===== src/rtl/alu74181_arbiter_if.sv =====
// rtl/alu74181_arbiter_if.sv - requester, response and shared-ALU signals of the 74181 arbiter
interface alu74181_arbiter_if;
   logic       req0_valid;
   logic       req0_ready;
   logic [3:0] req0_s;
   logic       req0_m;
   logic       req0_ci;
   logic [3:0] req0_a;
   logic [3:0] req0_b;
   logic       req1_valid;
   logic       req1_ready;
   logic [3:0] req1_s;
   logic       req1_m;
   logic       req1_ci;
   logic [3:0] req1_a;
   logic [3:0] req1_b;
   logic       rsp0_valid;
   logic       rsp0_ready;
   logic       rsp1_valid;
   logic       rsp1_ready;
   logic [3:0] rsp_y;
   logic [3:0] alu_s;
   logic       alu_m;
   logic       alu_ci;
   logic [3:0] alu_a;
   logic [3:0] alu_b;
   logic [3:0] alu_y;

   modport slave (
      input  req0_valid, req0_s, req0_m, req0_ci, req0_a, req0_b,
      input  req1_valid, req1_s, req1_m, req1_ci, req1_a, req1_b,
      input  rsp0_ready, rsp1_ready, alu_y,
      output req0_ready, req1_ready, rsp0_valid, rsp1_valid, rsp_y,
      output alu_s, alu_m, alu_ci, alu_a, alu_b
   );

   modport master (
      output req0_valid, req0_s, req0_m, req0_ci, req0_a, req0_b,
      output req1_valid, req1_s, req1_m, req1_ci, req1_a, req1_b,
      output rsp0_ready, rsp1_ready, alu_y,
      input  req0_ready, req1_ready, rsp0_valid, rsp1_valid, rsp_y,
      input  alu_s, alu_m, alu_ci, alu_a, alu_b
   );
endinterface


===== src/rtl/alu74181_arbiter.sv =====
// rtl/alu74181_arbiter.sv - round-robin sequencer sharing one external 74181 slice between two requesters
module alu74181_arbiter #(
   parameter int SETTLE_CYCLES = 1
) (
   input  logic               clk,
   input  logic               reset,
   alu74181_arbiter_if.slave  bus,
   output logic               busy,
   output logic [15:0]        ops_done
);
   typedef enum logic [1:0] {IDLE, EXEC, RESP} state_t;

   localparam logic [3:0] SETTLE_LOAD = 4'(SETTLE_CYCLES - 1);

   state_t      state;
   state_t      state_next;
   logic        owner;
   logic        last_grant;
   logic [3:0]  settle_cnt;
   logic [15:0] done_count;
   logic        grant0;
   logic        grant1;
   logic        rsp_take;

   // A tie goes to whichever requester was not served last.
   always_comb begin
      grant0 = 1'b0;
      grant1 = 1'b0;
      if (reset && state == IDLE) begin
         if (bus.req0_valid && bus.req1_valid) begin
            grant0 = last_grant;
            grant1 = ~last_grant;
         end else begin
            grant0 = bus.req0_valid;
            grant1 = bus.req1_valid;
         end
      end
   end

   assign bus.req0_ready = grant0;
   assign bus.req1_ready = grant1;
   assign rsp_take       = owner ? bus.rsp1_ready : bus.rsp0_ready;
   assign busy           = (state != IDLE);
   assign ops_done       = done_count;

   always_ff @(posedge clk) begin
      if (!reset) begin
         state <= IDLE;
      end else begin
         state <= state_next;
      end
   end

   always_comb begin
      state_next = state;
      case (state)
         IDLE: if (grant0 || grant1) state_next = EXEC;
         EXEC: if (settle_cnt == 4'd0) state_next = RESP;
         RESP: if (rsp_take) state_next = IDLE;
         default: state_next = IDLE;
      endcase
   end

   always_ff @(posedge clk) begin
      if (!reset) begin
         bus.alu_s      <= 4'd0;
         bus.alu_m      <= 1'b0;
         bus.alu_ci     <= 1'b0;
         bus.alu_a      <= 4'd0;
         bus.alu_b      <= 4'd0;
         bus.rsp_y      <= 4'd0;
         bus.rsp0_valid <= 1'b0;
         bus.rsp1_valid <= 1'b0;
         owner          <= 1'b0;
         last_grant     <= 1'b1;
         settle_cnt     <= 4'd0;
         done_count     <= 16'd0;
      end else begin
         case (state)
            IDLE: begin
               if (grant0 || grant1) begin
                  bus.alu_s  <= grant1 ? bus.req1_s  : bus.req0_s;
                  bus.alu_m  <= grant1 ? bus.req1_m  : bus.req0_m;
                  bus.alu_ci <= grant1 ? bus.req1_ci : bus.req0_ci;
                  bus.alu_a  <= grant1 ? bus.req1_a  : bus.req0_a;
                  bus.alu_b  <= grant1 ? bus.req1_b  : bus.req0_b;
                  owner      <= grant1;
                  last_grant <= grant1;
                  settle_cnt <= SETTLE_LOAD;
               end
            end
            EXEC: begin
               if (settle_cnt == 4'd0) begin
                  bus.rsp_y      <= bus.alu_y;
                  bus.rsp0_valid <= ~owner;
                  bus.rsp1_valid <= owner;
               end else begin
                  settle_cnt <= settle_cnt - 4'd1;
               end
            end
            RESP: begin
               // Only the owner's ready completes the operation.
               if (rsp_take) begin
                  bus.rsp0_valid <= 1'b0;
                  bus.rsp1_valid <= 1'b0;
                  done_count     <= done_count + 16'd1;
               end
            end
            default: ;
         endcase
      end
   end
endmodule


===== src/flat_wrapper.sv =====
// flat-port wrapper written by rule: the top's interface ports become plain ports
module alu74181_arbiter_flat 
#(
   parameter int SETTLE_CYCLES = 1
)
  (clk, reset, busy, ops_done, bus_req0_valid, bus_req0_s, bus_req0_m, bus_req0_ci, bus_req0_a, bus_req0_b, bus_req1_valid, bus_req1_s, bus_req1_m, bus_req1_ci, bus_req1_a, bus_req1_b, bus_rsp0_ready, bus_rsp1_ready, bus_alu_y, bus_req0_ready, bus_req1_ready, bus_rsp0_valid, bus_rsp1_valid, bus_rsp_y, bus_alu_s, bus_alu_m, bus_alu_ci, bus_alu_a, bus_alu_b);
  alu74181_arbiter_if bus_i ();
  input  logic clk;
  input  logic reset;
  output logic busy;
  output logic [15:0] ops_done;
  input wire logic [$bits(bus_i.req0_valid)-1:0] bus_req0_valid;
  input wire logic [$bits(bus_i.req0_s)-1:0] bus_req0_s;
  input wire logic [$bits(bus_i.req0_m)-1:0] bus_req0_m;
  input wire logic [$bits(bus_i.req0_ci)-1:0] bus_req0_ci;
  input wire logic [$bits(bus_i.req0_a)-1:0] bus_req0_a;
  input wire logic [$bits(bus_i.req0_b)-1:0] bus_req0_b;
  input wire logic [$bits(bus_i.req1_valid)-1:0] bus_req1_valid;
  input wire logic [$bits(bus_i.req1_s)-1:0] bus_req1_s;
  input wire logic [$bits(bus_i.req1_m)-1:0] bus_req1_m;
  input wire logic [$bits(bus_i.req1_ci)-1:0] bus_req1_ci;
  input wire logic [$bits(bus_i.req1_a)-1:0] bus_req1_a;
  input wire logic [$bits(bus_i.req1_b)-1:0] bus_req1_b;
  input wire logic [$bits(bus_i.rsp0_ready)-1:0] bus_rsp0_ready;
  input wire logic [$bits(bus_i.rsp1_ready)-1:0] bus_rsp1_ready;
  input wire logic [$bits(bus_i.alu_y)-1:0] bus_alu_y;
  output wire logic [$bits(bus_i.req0_ready)-1:0] bus_req0_ready;
  output wire logic [$bits(bus_i.req1_ready)-1:0] bus_req1_ready;
  output wire logic [$bits(bus_i.rsp0_valid)-1:0] bus_rsp0_valid;
  output wire logic [$bits(bus_i.rsp1_valid)-1:0] bus_rsp1_valid;
  output wire logic [$bits(bus_i.rsp_y)-1:0] bus_rsp_y;
  output wire logic [$bits(bus_i.alu_s)-1:0] bus_alu_s;
  output wire logic [$bits(bus_i.alu_m)-1:0] bus_alu_m;
  output wire logic [$bits(bus_i.alu_ci)-1:0] bus_alu_ci;
  output wire logic [$bits(bus_i.alu_a)-1:0] bus_alu_a;
  output wire logic [$bits(bus_i.alu_b)-1:0] bus_alu_b;
  assign bus_i.req0_valid = bus_req0_valid;
  assign bus_i.req0_s = bus_req0_s;
  assign bus_i.req0_m = bus_req0_m;
  assign bus_i.req0_ci = bus_req0_ci;
  assign bus_i.req0_a = bus_req0_a;
  assign bus_i.req0_b = bus_req0_b;
  assign bus_i.req1_valid = bus_req1_valid;
  assign bus_i.req1_s = bus_req1_s;
  assign bus_i.req1_m = bus_req1_m;
  assign bus_i.req1_ci = bus_req1_ci;
  assign bus_i.req1_a = bus_req1_a;
  assign bus_i.req1_b = bus_req1_b;
  assign bus_i.rsp0_ready = bus_rsp0_ready;
  assign bus_i.rsp1_ready = bus_rsp1_ready;
  assign bus_i.alu_y = bus_alu_y;
  assign bus_req0_ready = bus_i.req0_ready;
  assign bus_req1_ready = bus_i.req1_ready;
  assign bus_rsp0_valid = bus_i.rsp0_valid;
  assign bus_rsp1_valid = bus_i.rsp1_valid;
  assign bus_rsp_y = bus_i.rsp_y;
  assign bus_alu_s = bus_i.alu_s;
  assign bus_alu_m = bus_i.alu_m;
  assign bus_alu_ci = bus_i.alu_ci;
  assign bus_alu_a = bus_i.alu_a;
  assign bus_alu_b = bus_i.alu_b;
  alu74181_arbiter #(.SETTLE_CYCLES(SETTLE_CYCLES)) u_core (.clk(clk), .reset(reset), .bus(bus_i), .busy(busy), .ops_done(ops_done));
endmodule

===== config.mk =====
export PLATFORM = asap7
export DESIGN_NAME = alu74181_arbiter_flat
export DESIGN_NICKNAME = d
export VERILOG_FILES = /design/src/rtl/alu74181_arbiter_if.sv /design/src/rtl/alu74181_arbiter.sv /design/src/flat_wrapper.sv
export SDC_FILE = /design/constraint.sdc
export NUM_CORES = 1
export LEC_CHECK = 0
export BUFFER_PORTS_ARGS = -buffer_cell BUFx3_ASAP7_75t_R
export CAP_MARGIN = 10
export CORE_MARGIN = 1
export CORE_UTILIZATION = 50
export CORNER = BC
export DETAILED_ROUTE_END_ITERATION = 6
export PLACE_DENSITY = 0.8
export RECOVER_POWER = 25
export SYNTH_ARGS = -nofsm -noshare
export SYNTH_HDL_FRONTEND = slang
export SYNTH_SLANG_ARGS = --single-unit

===== constraint.sdc =====
# times in ps, capacitances in fF
create_clock -name clk -period 521 [get_ports clk]
set_input_delay 52.1 -clock clk [delete_from_list [all_inputs] [get_ports clk]]
set_output_delay 52.1 -clock clk [all_outputs]
set_load 1 [all_outputs]

===== asap7_excerpts/config.mk =====
# From asap7/config.mk (excerpt)
# The design's config.mk overrides what is set with ?=.
export DONT_USE_CELLS          = *x1p*_ASAP7* *xp*_ASAP7*
export DONT_USE_CELLS          += SDF* ICG*
export PLACE_DENSITY ?= 0.60
export MIN_ROUTING_LAYER       ?= M2
export MIN_CLK_ROUTING_LAYER   ?= M4
export MAX_ROUTING_LAYER       ?= M7

===== asap7_excerpts/tech.lef =====
# From asap7/lef/asap7_tech_1x_201209.lef (excerpt)
LAYER M1
  TYPE ROUTING ;
  DIRECTION VERTICAL ;
  PITCH 0.036 ;
  WIDTH 0.018 ;
END M1
LAYER M2
  TYPE ROUTING ;
  DIRECTION HORIZONTAL ;
  WIDTH 0.018 ;
  PITCH 0.045 0.036 ;
END M2
LAYER M3
  TYPE ROUTING ;
  DIRECTION VERTICAL ;
  PITCH 0.036 ;
  WIDTH 0.018 ;
END M3
LAYER M4
  TYPE ROUTING ;
  DIRECTION HORIZONTAL ;
  PITCH 0.048 ;
  WIDTH 0.024 ;
END M4
LAYER M5
  TYPE ROUTING ;
  DIRECTION VERTICAL ;
  PITCH 0.048 ;
  WIDTH 0.024 ;
END M5
LAYER M6
  TYPE ROUTING ;
  DIRECTION HORIZONTAL ;
  PITCH 0.064 ;
  WIDTH 0.032 ;
END M6
LAYER M7
  TYPE ROUTING ;
  DIRECTION VERTICAL ;
  PITCH 0.064 ;
  WIDTH 0.032 ;
  TYPE ROUTING ;
  DIRECTION VERTICAL ;
END M7
# From asap7/lef/asap7sc7p5t_28_R_1x_220121a.lef (excerpt)
SITE asap7sc7p5t
  CLASS CORE ;
  SIZE 0.054 BY 0.270 ;
END asap7sc7p5t

===== asap7_excerpts/setRC.tcl =====
# From asap7/setRC.tcl (excerpt)
# kohm/um and fF/um, for estimates until the routed wires are extracted.
set_layer_rc -layer M2 -resistance 4.62311E-02 -capacitance 1.84542E-01
set_layer_rc -layer M3 -resistance 3.63251E-02 -capacitance 1.53955E-01
set_layer_rc -layer M4 -resistance 2.03083E-02 -capacitance 1.89434E-01
set_layer_rc -layer M5 -resistance 1.93005E-02 -capacitance 1.71593E-01
set_layer_rc -layer M6 -resistance 1.18619E-02 -capacitance 1.76146E-01
set_layer_rc -layer M7 -resistance 1.25311E-02 -capacitance 1.47030E-01
set_wire_rc -signal -resistance 3.23151E-02 -capacitance 1.73323E-01
set_wire_rc -clock -resistance 5.13971E-02 -capacitance 1.44549E-01

===== asap7_excerpts/cells.lib =====
/* An excerpt, not the whole library; the values are those that the flow read. Cells: for some kinds
   of gate, the type with the most total area after synthesis of run 1. It also covers part of the
   worst setup path after synthesis of run 1. Some of that path's arcs have their delay table, with
   only the index points near the path's slews and loads. Where several tables fit an arc's edges,
   the slowest sets its delay; tables that set no delay on this path are left out. Units and nominal
   conditions, the same in each file, are given once. Other cells, attributes and tables are
   omitted. */
/* asap7/lib/NLDM/asap7sc7p5t_INVBUF_RVT_FF_nldm_220122.lib.gz */
library (asap7sc7p5t_INVBUF_RVT_FF_nldm_211120) {
  delay_model : table_lookup;
  capacitive_load_unit (1,ff);
  leakage_power_unit : "1pW";
  time_unit : "1ps";
  voltage_unit : "1V";
  nom_temperature : 0;
  nom_voltage : 0.77;
  operating_conditions (PVT_0P77V_0C) {
    process : 1;
    temperature : 0;
    voltage : 0.77;
  }
  lu_table_template (delay_template_7x7_x1) {
    variable_1 : input_net_transition;
    variable_2 : total_output_net_capacitance;
  }
  cell (BUFx3_ASAP7_75t_R) {
    area : 0.08748;
    pin (Y) {
      direction : output;
      function : "A";
      timing () {
        related_pin : "A";
        timing_sense : positive_unate;
        timing_type : combinational;
        cell_fall (delay_template_7x7_x1) {
          index_1 ("5, 10, 20, 40");
          index_2 ("1.44, 2.88, 5.76, 11.52, 23.04");
          values ( \
            "12.1753, 13.7857, 16.5021, 21.2998, 30.376", \
            "13.7892, 15.4008, 18.1104, 22.91, 31.9999", \
            "16.8735, 18.4813, 21.196, 26.0084, 35.091", \
            "21.4569, 23.1935, 26.0286, 30.9357, 40.0614" \
          );
        }
      }
    }
    pin (A) {
      direction : input;
      capacitance : 0.693513;
      rise_capacitance : 0.693366;
      fall_capacitance : 0.693513;
    }
  }
  cell (INVx1_ASAP7_75t_R) {
    area : 0.04374;
    leakage_power () {
      value : 32.6162;
    }
    pin (Y) {
      direction : output;
      function : "!A";
      timing () {
        related_pin : "A";
        timing_sense : negative_unate;
        timing_type : combinational;
        cell_fall (delay_template_7x7_x1) {
          index_1 ("20, 40");
          index_2 ("2.88, 5.76");
          values ( \
            "14.3589, 21.2492", \
            "18.6943, 27.2499" \
          );
        }
      }
    }
    pin (A) {
      direction : input;
      capacitance : 0.683716;
      rise_capacitance : 0.683678;
      fall_capacitance : 0.683716;
    }
  }
}
/* asap7/lib/NLDM/asap7sc7p5t_OA_RVT_FF_nldm_211120.lib.gz */
library (asap7sc7p5t_OA_RVT_FF_nldm_211120) {
  lu_table_template (delay_template_7x7_x1) {
    variable_1 : input_net_transition;
    variable_2 : total_output_net_capacitance;
  }
  cell (OA21x2_ASAP7_75t_R) {
    area : 0.10206;
    leakage_power () {
      value : 118.393;
    }
    pin (Y) {
      direction : output;
      function : "(A1 * B) + (A2 * B)";
      timing () {
        related_pin : "B";
        timing_sense : positive_unate;
        timing_type : combinational;
        when : "(A1 * A2)";
        cell_fall (delay_template_7x7_x1) {
          index_1 ("10, 20");
          index_2 ("1.44, 2.88");
          values ( \
            "14.1352, 16.1933", \
            "17.1927, 19.2881" \
          );
        }
      }
    }
    pin (A1) {
      direction : input;
      capacitance : 0.618357;
      rise_capacitance : 0.61012;
      fall_capacitance : 0.618357;
    }
    pin (A2) {
      direction : input;
      capacitance : 0.64849;
      rise_capacitance : 0.64849;
      fall_capacitance : 0.648421;
    }
    pin (B) {
      direction : input;
      capacitance : 0.636321;
      rise_capacitance : 0.636321;
      fall_capacitance : 0.629252;
    }
  }
}
/* asap7/lib/NLDM/asap7sc7p5t_SIMPLE_RVT_FF_nldm_211120.lib.gz */
library (asap7sc7p5t_SIMPLE_RVT_FF_nldm_250407) {
  lu_table_template (delay_template_7x7) {
    variable_1 : input_net_transition;
    variable_2 : total_output_net_capacitance;
  }
  cell (NAND3x1_ASAP7_75t_R) {
    area : 0.16038;
    pin (Y) {
      direction : output;
      function : "(!A) + (!B) + (!C)";
      timing () {
        related_pin : "C";
        timing_sense : negative_unate;
        timing_type : combinational;
        cell_rise (delay_template_7x7) {
          index_1 ("5, 10");
          index_2 ("1.44, 2.88, 5.76, 11.52");
          values ( \
            "12.9302, 16.903, 24.6576, 39.9629", \
            "14.5585, 18.5541, 26.3416, 41.675" \
          );
        }
      }
    }
    pin (A) {
      direction : input;
      capacitance : 1.42068;
      rise_capacitance : 1.41627;
      fall_capacitance : 1.42068;
    }
    pin (B) {
      direction : input;
      capacitance : 1.38196;
      rise_capacitance : 1.38196;
      fall_capacitance : 1.33708;
    }
    pin (C) {
      direction : input;
      capacitance : 1.33341;
      rise_capacitance : 1.33341;
      fall_capacitance : 1.28371;
    }
  }
}
/* asap7/lib/NLDM/asap7sc7p5t_SEQ_RVT_FF_nldm_220123.lib */
library (asap7sc7p5t_SEQ_RVT_FF_nldm_220123) {
  cell (DFFHQNx1_ASAP7_75t_R) {
    area : 0.2916;
    leakage_power () {
      value : 150.698;
    }
    pin (QN) {
      direction : output;
      function : "IQN";
    }
    pin (CLK) {
      direction : input;
      capacitance : 0.52201;
      rise_capacitance : 0.517449;
      fall_capacitance : 0.52201;
    }
    pin (D) {
      direction : input;
      capacitance : 0.62135;
      rise_capacitance : 0.62135;
      fall_capacitance : 0.619256;
    }
    ff (IQN,IQNN) {
      clocked_on : "CLK";
      next_state : "!D";
    }
  }
}

* Yosys cells after proc, flatten, opt, wreduce, memory -nomap -nowiden
Cells that the tools add are included.
Word-level totals: flip-flop bits (word level) 44, output and inout bits 39, word-level logic and storage cells 59
Cells by class: add/subtract/negate cells 2, equal/unequal tests 6, muxes and demuxes 22, bitwise operators 2, reductions and logical operators 14
Operator list (number):
- two-way mux 4 bit | 5
- adder 16 x 1 -> 16 bit (second input constant) | 1
- two-way mux 1 bit | 10
- AND reduction 3 bit | 3
- one-hot mux 4 bit (2 select lines) | 1
- two-way mux 2 bit | 3
- one-hot mux 2 bit (3 select lines) | 1
- AND reduction 2 bit | 3
- nonzero test 2 bit | 3
- zero test 4 bit | 1
- inequality test 2 x 1 -> 1 bit (second input constant) | 2
- inequality test 2 bit (second input constant) | 2
- one-hot mux 1 bit (2 select lines) | 2
- subtractor 4 x 1 -> 4 bit (second input constant) | 1
- equality test 2 x 1 -> 1 bit (second input constant) | 1
- equality test 2 bit (second input constant) | 1
- logical AND 1 bit | 2
- zero test 2 bit | 1
- inverter 1 bit | 2
- logical OR 1 bit | 1

* Depth between registers and ports, before layout
Gate-level depths: netlist of run 1.
word-level depth 6, mapped depth 7, depth with buffers taken out 5

* Worst setup path before layout of run 1
No wires, ideal clock.
kind input -> output, from input reset, to output bus_req1_ready, data arrival time 146.8 ps, required time 468.9 ps, slack 322.1 ps, cell stages on the path 5, path buffers 2, cell sequence BUFx3 OA21x2 NAND3x1 INVx1 BUFx3
On the way: cells in the longest elaborated chain, start to end 2
RTL lines:
- from (decl) | RTL line flat_wrapper.sv:9 | input logic reset;
- logical AND 1 bit | RTL line alu74181_arbiter.sv:29 | if (reset && state == IDLE) begin
- two-way mux 1 bit | RTL line alu74181_arbiter.sv:29
- to (decl) | RTL line flat_wrapper.sv:28 | output wire logic [$bits(bus_i.req1_ready)-1:0] bus_req1_ready;
No other way between the ends.

* Worst setup path after layout of run 1
Same ends and word-level chain as after synthesis.

* Cells and area after synthesis of run 1, for the excerpt's cell types
Cells by type:
- DFFHQNx1 | number 44, area of all instances 12.830 um^2
- OA21x2 | number 36, area of all instances 3.674 um^2
- INVx1 | number 44, area of all instances 1.925 um^2
- BUFx3 | number 4, area of all instances 0.350 um^2
- NAND3x1 | number 1, area of all instances 0.160 um^2
- other types (24) | number 139, area of all instances 13.793 um^2
- all cells | number 268, area of all instances 32.732 um^2

* Cell delays on the worst setup path before layout of run 1
No wires, ideal clock.
Start of the path: kind input -> output, input arrival 52.1 ps
Arcs:
- BUFx3 | arc A->Y, edge in and out fall->fall, slew at the input 0.0 ps, load 4.91 fF, arc delay 14.1 ps
- OA21x2 | arc B->Y, edge in and out fall->fall, slew at the input 11.4 ps, load 1.28 fF, arc delay 14.3 ps
- NAND3x1 | arc C->Y, edge in and out fall->rise, slew at the input 8.1 ps, load 4.50 fF, arc delay 22.3 ps
- INVx1 | arc A->Y, edge in and out rise->fall, slew at the input 36.8 ps, load 3.79 fF, arc delay 20.6 ps
- BUFx3 | arc A->Y, edge in and out fall->fall, slew at the input 26.2 ps, load 6.57 fF, arc delay 23.4 ps
End of the path: data arrival time 146.8 ps, required time 468.9 ps, slack 322.1 ps

==> metrics, run 1 <==
outcome finished clean; number of fill cells 377; Ports 77; Sw Ratio 28.2%; Reg power frac 55.2%; Resized cells post-CTS 0; Reg clk slew, reported paths 30 ps; wire length of the first global-routing pass ~1.0 mm; total via count in the routed design 2406; count of distinct cell types in the synthesized netlist 29; site row count 29; sum of negative setup slack 0 ps; internal power consumption between 0.00015 and 0.0002 W; final antenna diode count 0; cell types with the highest counts after synthesis 44 x DFFHQNx1_ASAP7_75t_R, 44 x INVx1_ASAP7_75t_R, 36 x OA21x2_ASAP7_75t_R; final max-slew violation count 0; CP Launch Type input pin; synthesized cell area 32.7 um^2; length of the first detailed-routing pass in iterations 3; insertion delay of the later-clocked pin in the worst-skew pair 40 ps; total routed wirelength 627 um; RSZ-0062 raised after global routing no; Seq/Total Area, Yosys between 30 and 40%; static leakage 25.1 nW; number of hold buffers added after CTS 0; TritonCTS clock tree built; min-delay worst type in2reg; via count of the first global-routing pass 2385; number of standard cells after synthesis 268; root buffer cell BUFx2_ASAP7_75t_R; post-synthesis adder-cell area fraction 0%; maximum resistive drop on vdd 1.75 mV; half-perimeter wire length after placement approximately 480 um; Die X between 10 and 15 um; ys flop type DFFHQNx1_ASAP7_75t_R; start-to-end type of the worst setup path in2out; detail-routed net length per standard cell about 1.6 um; mean instance size in the synthesized netlist 0.122 um^2; Min Clock Period, post-route 310 ps; overflow left after global routing 0; drc violations 0; maximum number of pins on one net before global-route repair 45; GRT Overall Usage 7.81%; compound-cell area share of the yosys netlist approximately 26%; H-tree levels 2; clock sink count 44; CP arrival approximately 260 ps; count of input and output buffers 76; Synthesis Warnings 1; total setup violations reported at the end of the flow 0; maximum clock rate 3220 MHz; largest cells by area after synthesis DFFHQNx1_ASAP7_75t_R 39%, OA21x2_ASAP7_75t_R 11%, INVx1_ASAP7_75t_R 5.9%; top fanout value on the critical path 44; Vert. Die Dim between 10 and 15 um; clock buffer count from CTS 5; weighted congestion reported at the end of routability-driven placement 0.520; worst-case headroom to the max-slew limit 40.4%; ratio of total power to cell area 6410 nW/um^2; net load switching power just over 0.00007 W; post-synth top area share 39.2%; effective utilization at floorplan 52.0%; share of flip-flops with an asynchronous set or reset after synthesis 0%; portion of the clock cycle consumed by the worst path in the final layout a little under 60%; antenna viol nets, final 0; combinational family with the most area after synthesis compound AO/OA/AOI/OAI gates; # Max-Cap Violations 0; final hold violation count 0; number of buffers inserted to repair setup after CTS 0; Core ar. between 60 and 70 um^2; Clk pwr share 22.3%; DP Worst Slack 228 ps; synthesized-area fraction occupied by xor and xnor cells 1.51%; post-synth top area cell DFFHQNx1_ASAP7_75t_R; actual slew at the worst max-slew pin approximately 190 ps; number of register bits inferred by synthesis 44; combinational group share of total power between 20% and 30%; area of the die 102 um^2; worst path required time 469 ps; routed vias/inst 6.11; detailed router's first-iteration violation count 67; Final Util 63.5%; post-synthesis simple-gate area fraction 23.6%; count of nets after finishing roughly 370; syn nets 306; clock tree buffer depth 2; fraction of final layout cells sized beyond drive strength 1 a little over two fifths; final worst clock skew about 3.8 ps; crit end category primary output; slack of the critical path 211 ps; synthesis-to-layout area growth 22.2%
[worst paths after layout]
kind,slack (ps),cells past startpoint,start,end
setup / recovery,211,5,reset,bus_req1_ready
hold / removal,28,2,bus_alu_y[2],u_core.bus.rsp_y[2]$_SDFFE_PN0P_
setup reg to reg,285,5,u_core.state[1]$_SDFFE_PN0P_,u_core.bus.alu_s[2]$_SDFFE_PN0P_
hold reg to reg,44,1,u_core.ops_done[10]$_SDFFE_PN0P_,u_core.ops_done[10]$_SDFFE_PN0P_
[layer usage]
| metal | vias to the layer above | wire (um) | GRT usage [%] |
|---|---|---|---|
| M1 | 1024 | - | - |
| M2 | 1219 | 243 | 17.3 |
| M3 | 134 | 276 | 14.4 |
| M4 | 29 | 80 | 3.89 |
| M5 | 0 | 26 | 3.00 |
| M6 | 0 | 0 | 0 |
| M7 | - | 0 | 0 |
[cell usage in the layout (no fill, tap or decap)]
| cell | instances |
|---|---|
| NAND2x1_ASAP7_75t_R | 11 |
| OA21x2_ASAP7_75t_R | 36 |
| AO31x2_ASAP7_75t_R | 3 |
| BUFx3_ASAP7_75t_R | 60 |
| AND3x1_ASAP7_75t_R | 14 |
| AND3x2_ASAP7_75t_R | 2 |
| XNOR2x1_ASAP7_75t_R | 1 |
| OR2x2_ASAP7_75t_R | 4 |
| BUFx2_ASAP7_75t_R | 21 |
| AND2x4_ASAP7_75t_R | 1 |
| AO32x1_ASAP7_75t_R | 1 |
| INVx1_ASAP7_75t_R | 45 |
| OA211x2_ASAP7_75t_R | 8 |
| INVx3_ASAP7_75t_R | 2 |
| AND4x1_ASAP7_75t_R | 4 |
| OR4x1_ASAP7_75t_R | 9 |
| NAND3x1_ASAP7_75t_R | 1 |
| NOR2x1_ASAP7_75t_R | 21 |
| AOI21x1_ASAP7_75t_R | 3 |
| OR5x1_ASAP7_75t_R | 1 |
| AO21x1_ASAP7_75t_R | 19 |
| NOR3x1_ASAP7_75t_R | 1 |
| XNOR2x2_ASAP7_75t_R | 2 |
| OAI21x1_ASAP7_75t_R | 8 |
| OR3x1_ASAP7_75t_R | 10 |
| DFFHQNx1_ASAP7_75t_R | 44 |
| AND2x2_ASAP7_75t_R | 4 |
[stage by stage]
stage | area [um^2] | total power, W | hold WS [ps] | instances
detailed placement | 39.7 | 0.000206 | 42.7 | 387
global placement | 39.7 | 0.000205 | 42.5 | 387
CTS | 40.2 | 0.000259 | 28.0 | 394
global route | 40.0 | 0.000264 | 25.8 | 394
floorplan | 32.7 | 0.000187 | 39.7 | 268
finish | 40.0 | 0.000257 | 28.5 | 394
[area by class of cell]
type | instances | area [um^2] | area share, %
inverter | 45 | 1.97 | 4.92
sequential | 44 | 12.8 | 32.1
multi-input combinational | 164 | 16.6 | 41.5
clock inverter | 2 | 0.146 | 0.365
tap | 58 | 1.69 | 4.23
clock buffer | 5 | 0.365 | 0.911
timing repair buffer | 76 | 6.42 | 16.0
[critical path, stage by stage]
cell and delay, ps:
BUFx2_ASAP7_75t_R 44, OA21x2_ASAP7_75t_R 29, NAND3x1_ASAP7_75t_R 44, INVx1_ASAP7_75t_R 53, BUFx3_ASAP7_75t_R 27
[state kept, by name, summed over array words and instances, names as in the netlist]
register	cells
u_core.ops_done	16
u_core.bus.alu_a	4
u_core.bus.alu_b	4
u_core.bus.alu_s	4
u_core.bus.rsp_y	4
u_core.settle_cnt	4
u_core.state	2
u_core.bus.alu_ci	1
u_core.bus.alu_m	1
u_core.bus.rsp0_valid	1
u_core.bus.rsp1_valid	1
u_core.last_grant	1
u_core.owner	1
[power groups by stage]
stage	Combinational, W	Sequential [W]	Clock, W
3_3_place_gp	0.0000588	0.000147	0
4_1_cts	0.0000595	0.000142	0.0000577
2_1_floorplan	0.0000412	0.000146	0
5_1_grt	0.0000605	0.000142	0.0000610
3_5_place_dp	0.0000593	0.000147	0
6_report	0.0000577	0.000142	0.0000573
[logic make-up after synthesis]
family / after synthesis
simple gates: 83
compound gates: 78
buf+inv: 60
flops: 44
xor+xnor: 3
No activity file was read; power rests on OpenSTA's default activity.
==> run 2: changes to the inputs <==
--- a/config.mk
+++ b/config.mk
@@ -8,10 +8,10 @@
 export BUFFER_PORTS_ARGS = -buffer_cell BUFx3_ASAP7_75t_R
 export CAP_MARGIN = 10
 export CORE_MARGIN = 1
-export CORE_UTILIZATION = 50
+export CORE_UTILIZATION = 47
 export CORNER = BC
 export DETAILED_ROUTE_END_ITERATION = 6
-export PLACE_DENSITY = 0.8
+export PLACE_DENSITY = 0.79
 export RECOVER_POWER = 25
 export SYNTH_ARGS = -nofsm -noshare
 export SYNTH_HDL_FRONTEND = slang
==> constraint.sdc (replaced) <==
# times in ps, capacitances in fF
create_clock -name clk -period 260 [get_ports clk]
set_input_delay 26 -clock clk [delete_from_list [all_inputs] [get_ports clk]]
set_output_delay 26 -clock clk [all_outputs]
set_load 1 [all_outputs]
==> metrics, run 2 (synthesized netlist as in run 1, its figures left out) <==
actual slew at the worst max-slew pin 76.1 ps (-115 ps); final worst clock skew 3.44 ps (-0.325 ps); total routed wirelength 634 um (+1.1%); Die X 10.3 um (+2.5%); Sw Ratio 26.3% (-1.8 points); reg2reg path depth 4 (-1); CP arrival 202 ps (-57 ps); half-perimeter wire length after placement 483 um (+0.40%); final antenna diode count 0 (unchanged); root buffer cell BUFx2_ASAP7_75t_R; Core ar. 67.4 um^2 (+6.9%); start-to-end type of the worst setup path reg2out; Clk pwr share 25.6% (+3.3 points); maximum resistive drop on vdd 3.34 mV (+91%); antenna viol nets, final 0 (unchanged); CP Launch Type register; CP endpoint bus_req0_ready; final max-slew violation count 0 (unchanged); Resized cells post-CTS 0 (unchanged); flop2flop setup slack 68 ps (-218 ps); combinational group share of total power 21.5% (-1.0 points); routed vias/inst 6.16 (+0.92%); routed length on M3 281 um (+1.8%); worst path required time 234 ps (-235 ps); Post-Layout Inst Area 40.5 um^2 (+1.3%); drc violations 0 (unchanged); clock sink count 44 (unchanged); RSZ-0062 raised after global routing no; internal power consumption 0.000395 W (+110%); Min Clock Period, post-route between 200 and 250 ps; cell area after placement 40.1 um^2 (+0.95%); clock tree buffer depth 2 (unchanged); leading cell types in the layout, fill and taps excluded 59 x BUFx3_ASAP7_75t_R, 44 x INVx1_ASAP7_75t_R, 44 x DFFHQNx1_ASAP7_75t_R; M2 layer wirelength in the final routing 259 um (+6.6%); TritonCTS clock tree built; min-delay worst type in2reg; total via count in the routed design 2465 (+2.5%); number of flip-flops in the largest register 16 (unchanged); crit end category primary output; fraction of final layout cells sized beyond drive strength 1 43.5% (+0.97 points); clock buffer count from CTS 5 (unchanged); Vert. Die Dim 10.3 um (+2.5%); wire length on M4 52 um (-35%); commonest non-fill, non-tap cell in the layout BUFx3_ASAP7_75t_R; Final Util 60.2% (-3.3 points); count of nets after finishing 378 (+1.1%); DP Worst Slack 68.5 ps (-160 ps); H-tree levels 2 (unchanged); maximum clock rate 4390 MHz; via count of the first global-routing pass 2401 (+0.67%); number of buffers inserted to repair setup after CTS 0 (unchanged); weighted congestion reported at the end of routability-driven placement 0.493 (-5.2%); static leakage 25.5 nW (+1.5%); portion of the clock cycle consumed by the worst path in the final layout 87.6%; number of hold buffers added after CTS 0 (unchanged); wire length of the first global-routing pass 1.05 mm (+1.8%); net load switching power 0.000141 W (+96%); area of the die 107 um^2 (+5.1%); outcome finished clean; total setup violations reported at the end of the flow 0 (unchanged); length of the first detailed-routing pass in iterations 3 (unchanged); detail-routed net length per standard cell 1.59 um (-0.40%); slack of the critical path 32.2 ps (-178 ps); synthesis-to-layout area growth 23.8%; detailed router's first-iteration violation count 68 (+1.5%); maximum number of pins on one net before global-route repair 37 (-18%); effective utilization at floorplan 48.6% (-3.4 points); GRT Overall Usage 7.37% (-0.44 points); area used by multi-input combinational logic 16.5 um^2 (-0.35%); first element of the critical path u_core.state[1]$_SDFFE_PN0P_; overflow left after global routing 0 (unchanged); site row count 30 (+3.4%); insertion delay of the later-clocked pin in the worst-skew pair 40 ps (about the same); Reg power frac 52.9% (-2.3 points); Reg area 12.8 um^2 (unchanged); Ports 77 (unchanged); number of fill cells 401 (+6.4%); ratio of total power to cell area 13200 nW/um^2 (+110%); worst hold path depth 2 (unchanged); top fanout value on the critical path 25 (-43%); Reg clk slew, reported paths 28 ps (-2 ps); # Max-Cap Violations 0 (unchanged); final hold violation count 0 (unchanged); worst-case headroom to the max-slew limit 76.2% (+36 points); endpoint of the most critical register-to-register path u_core.ops_done[15]$_SDFFE_PN0P_; count of input and output buffers 76 (unchanged); sum of negative setup slack 0 ps (unchanged); startpoint of the worst-slack reg-to-reg timing path u_core.ops_done[3]$_SDFFE_PN0P_
run 2: cell count changes in the layout (fill, tap and decap cells not counted):
cell | previous run | this run
BUFx2_ASAP7_75t_R | 21 | 26
INVx3_ASAP7_75t_R | 2 | 0
AND2x2_ASAP7_75t_R | 4 | 5
AND2x4_ASAP7_75t_R | 1 | 0
BUFx12_ASAP7_75t_R | 0 | 1
BUFx3_ASAP7_75t_R | 60 | 59
BUFx6f_ASAP7_75t_R | 0 | 1
INVx1_ASAP7_75t_R | 45 | 44
INVx2_ASAP7_75t_R | 0 | 1
run 2: layer usage:
| metal | part of all wire (%) | track usage (%) | up-vias |
|---|---|---|---|
| M1 | - | - | 1034 |
| M4 | 8.2 | 2.53 | 49 |
| M5 | 6.3 | 3.33 | 0 |
| M7 | 0 | 0 | - |
| M6 | 0 | 0 | 0 |
| M3 | 44 | 13.3 | 126 |
| M2 | 41 | 17.1 | 1256 |
run 2: worst min-delay path by stage:
stage,to,start
after floorplan,u_core.bus.rsp_y[0]$_SDFFE_PN0P_,bus_alu_y[0]
after global placement,u_core.ops_done[10]$_SDFFE_PN0P_,u_core.ops_done[10]$_SDFFE_PN0P_
after detailed placement,u_core.ops_done[10]$_SDFFE_PN0P_,u_core.ops_done[10]$_SDFFE_PN0P_
after CTS,u_core.ops_done[7]$_SDFFE_PN0P_,reset
after global routing,u_core.bus.rsp_y[2]$_SDFFE_PN0P_,bus_alu_y[2]
final,u_core.bus.rsp_y[2]$_SDFFE_PN0P_,bus_alu_y[2]
run 2: power groups by stage:
stage	registers, W	clock network (W)	logic (W)
4_1_cts	0.000284	0.000138	0.000120
3_5_place_dp	0.000294	0	0.000120
5_1_grt	0.000285	0.000145	0.000121
3_3_place_gp	0.000294	0	0.000119
2_1_floorplan	0.000293	0	0.0000825
6_report	0.000284	0.000137	0.000116
run 2: final cells by class:
class                      instances  area share [%]
clock buffer                       7            1.66
multi-input combinational        164            40.8
sequential                        44            31.7
inverter                          45            4.89
tap                               60            4.32
timing repair buffer              80            16.7
run 2: metrics by stage:
stage	hold slack, ps	power, W	std cells
after floorplan	37.1	0.000375	268
after global placement	42.3	0.000413	392
after detailed placement	42.7	0.000414	392
after CTS	0.0474	0.000542	399
after global routing	0.537	0.000550	400
final	2.78	0.000537	400
run 2: critical path: stages, from the launching register on:
cell	delay, ps
DFFHQNx1_ASAP7_75t_R	49
AND2x2_ASAP7_75t_R	26
AND4x1_ASAP7_75t_R	40
BUFx6f_ASAP7_75t_R	27
BUFx3_ASAP7_75t_R	18
==> run 3: changes to the inputs <==
--- a/config.mk
+++ b/config.mk
@@ -5,13 +5,13 @@
 export SDC_FILE = /design/constraint.sdc
 export NUM_CORES = 1
 export LEC_CHECK = 0
-export BUFFER_PORTS_ARGS = -buffer_cell BUFx3_ASAP7_75t_R
 export CAP_MARGIN = 10
 export CORE_MARGIN = 1
-export CORE_UTILIZATION = 47
+export CORE_UTILIZATION = 50
 export CORNER = BC
 export DETAILED_ROUTE_END_ITERATION = 6
-export PLACE_DENSITY = 0.79
+export DONT_BUFFER_PORTS = 1
+export PLACE_DENSITY = 0.72
 export RECOVER_POWER = 25
 export SYNTH_ARGS = -nofsm -noshare
 export SYNTH_HDL_FRONTEND = slang
==> metrics, run 3 (synthesized netlist as in run 1, its figures left out) <==
total via count in the routed design 2321 (-5.8%); # Max-Cap Violations 0 (unchanged); crit end category primary output; RSZ-0062 raised after global routing no; H-tree levels 2 (unchanged); min-delay worst type in2reg; CP endpoint bus_req0_ready; site row count 29 (-3.3%); detailed router's first-iteration violation count 42 (-38%); worst path required time 234 ps (about the same); top fanout value on the critical path 20 (-20%); final hold violation count 0 (unchanged); drc violations 0 (unchanged); Core ar. 63.0 um^2 (-6.5%); CP Launch Type register; clock sink count 44 (unchanged); total setup violations reported at the end of the flow 0 (unchanged); DP Cell Count 314 (-20%); detail-routed net length per standard cell 1.75 um (+10%); maximum resistive drop on vdd 3.63 mV (+8.6%); portion of the clock cycle consumed by the worst path in the final layout 77.9% (-9.7 points); root buffer cell BUFx2_ASAP7_75t_R; CP arrival 177 ps (-25 ps); sum of negative setup slack 0 ps (unchanged); Min Clock Period, post-route 203 ps (-25.1 ps); wire length of the first global-routing pass 993 um (-5.4%); antenna viol nets, final 0 (unchanged); area of the die 102 um^2 (-4.9%); flop2flop setup slack 64 ps (-3 ps); clock tree buffer depth 2 (unchanged); maximum number of pins on one net before global-route repair 39 (+5.4%); ratio of total power to cell area 14000 nW/um^2 (+5.4%); startpoint of the worst-slack reg-to-reg timing path u_core.state[1]$_SDFFE_PN0P_; endpoint of the most critical register-to-register path u_core.bus.alu_b[2]$_SDFFE_PN0P_; worst-case headroom to the max-slew limit 69.2% (-7.1 points); length of the first detailed-routing pass in iterations 3 (unchanged); leading cell types in the layout, fill and taps excluded 44 x INVx1_ASAP7_75t_R, 44 x DFFHQNx1_ASAP7_75t_R, 40 x BUFx2_ASAP7_75t_R; total routed wirelength 623 um (-1.7%); number of hold buffers added after CTS 35 (+35); via count of the first global-routing pass 2198 (-8.5%); effective utilization at floorplan 52.0% (+3.4 points); final antenna diode count 0 (unchanged); half-perimeter wire length after placement 434 um (-10%); Final Util 57.8% (-2.3 points); count of input and output buffers 0 (-100%); overflow left after global routing 0 (unchanged); GRT Overall Usage 7.67% (+0.30 points); first element of the critical path u_core.state[1]$_SDFFE_PN0P_; reg2reg path depth 7 (+3); Vert. Die Dim 10.1 um (-2.5%); TritonCTS clock tree built; number of buffers inserted to repair setup after CTS 0 (unchanged); start-to-end type of the worst setup path reg2out; count of nets after finishing 336 (-11%); static leakage 21.5 nW (-16%); clock buffer count from CTS 5 (unchanged); weighted congestion reported at the end of routability-driven placement 0.547 (+11%); slack of the critical path 57.4 ps (+25.1 ps); final max-slew violation count 0 (unchanged); Ports 77 (unchanged); final worst clock skew 3.85 ps (+0.416 ps); Die X 10.1 um (-2.5%); fraction of final layout cells sized beyond drive strength 1 35.6% (-8.0 points); actual slew at the worst max-slew pin 98.7 ps (+22.6 ps); DP Worst Slack 67.2 ps (-1.23 ps); synthesis-to-layout area growth 11.3%; Resized cells post-CTS 0 (unchanged); Final Instance Count excl. Fillers 356 (-11%); routed vias/inst 6.52 (+5.8%); Reg clk slew, reported paths 29 ps (about the same); outcome finished clean; maximum clock rate 4930 MHz (+12%); number of flip-flops in the largest register 16 (unchanged); insertion delay of the later-clocked pin in the worst-skew pair 40 ps (about the same)
## run 3: cell count changes in the layout (fill, tap and decap cells not counted), sizes merged
cell,change
BUF,-42
## run 3: routing by layer
layer  part of all wire (%)  track usage, %  routed length, um  vias to the layer above
M3                       42            14.0                260                      143
M2                       39            16.2                242                     1189
M5                      6.6            3.55                 41                        0
M4                       13            4.18                 78                       41
M1                        -               -                  -                      948
M6                        0               0                  0                        0
M7                        0               0                  0                        -
## run 3: area by class of cell
| cell class | instances | area, um^2 |
|---|---|---|
| Fill cell | 355 | 26.6 |
| Timing Repair Buffer | 38 | 2.81 |
| Sequential cell | 44 | 12.8 |
| Multi-Input combinational cell | 164 | 16.5 |
| Inverter | 45 | 1.98 |
| Tap cell | 58 | 1.69 |
| Clock buffer | 7 | 0.598 |
## run 3: where the power goes
| part | internal (W) | switching, W | total (W) |
|---|---|---|---|
| sequential | 0.000273 | 0.0000102 | 0.000284 |
| combinational | 0.0000520 | 0.0000476 | 0.0000996 |
| clock | 0.0000446 | 0.0000806 | 0.000125 |
## run 3: worst min path at each step
stage / startpoint / to / cells past startpoint / slack [ps]
global placement: reset / u_core.ops_done[1]$_SDFFE_PN0P_ / 1 / 30
CTS: bus_req1_valid / u_core.last_grant$_SDFFE_PN1P_ / 2 / 0.9
finish: bus_req1_valid / u_core.last_grant$_SDFFE_PN1P_ / 2 / 3
floorplan: bus_alu_y[0] / u_core.bus.rsp_y[0]$_SDFFE_PN0P_ / 1 / 37
global route: bus_req1_valid / u_core.last_grant$_SDFFE_PN1P_ / 2 / 0.2
detailed placement: reset / u_core.ops_done[0]$_SDFFE_PN0P_ / 1 / 31
## run 3: stage by stage
step / hold WS [ps] / power (W) / area [um^2]
global route: 0.201 / 0.000522 / 36.4
CTS: 0.932 / 0.000511 / 36.5
global placement: 30.2 / 0.000374 / 33.3
finish: 2.60 / 0.000508 / 36.4
floorplan: 37.1 / 0.000375 / 32.7
detailed placement: 31.1 / 0.000374 / 33.3
## run 3: critical path, cell delays in order, from the launching register on
cell                  delay, ps
DFFHQNx1_ASAP7_75t_R         49
AND2x2_ASAP7_75t_R           26
AND4x1_ASAP7_75t_R           27
BUFx3_ASAP7_75t_R            31
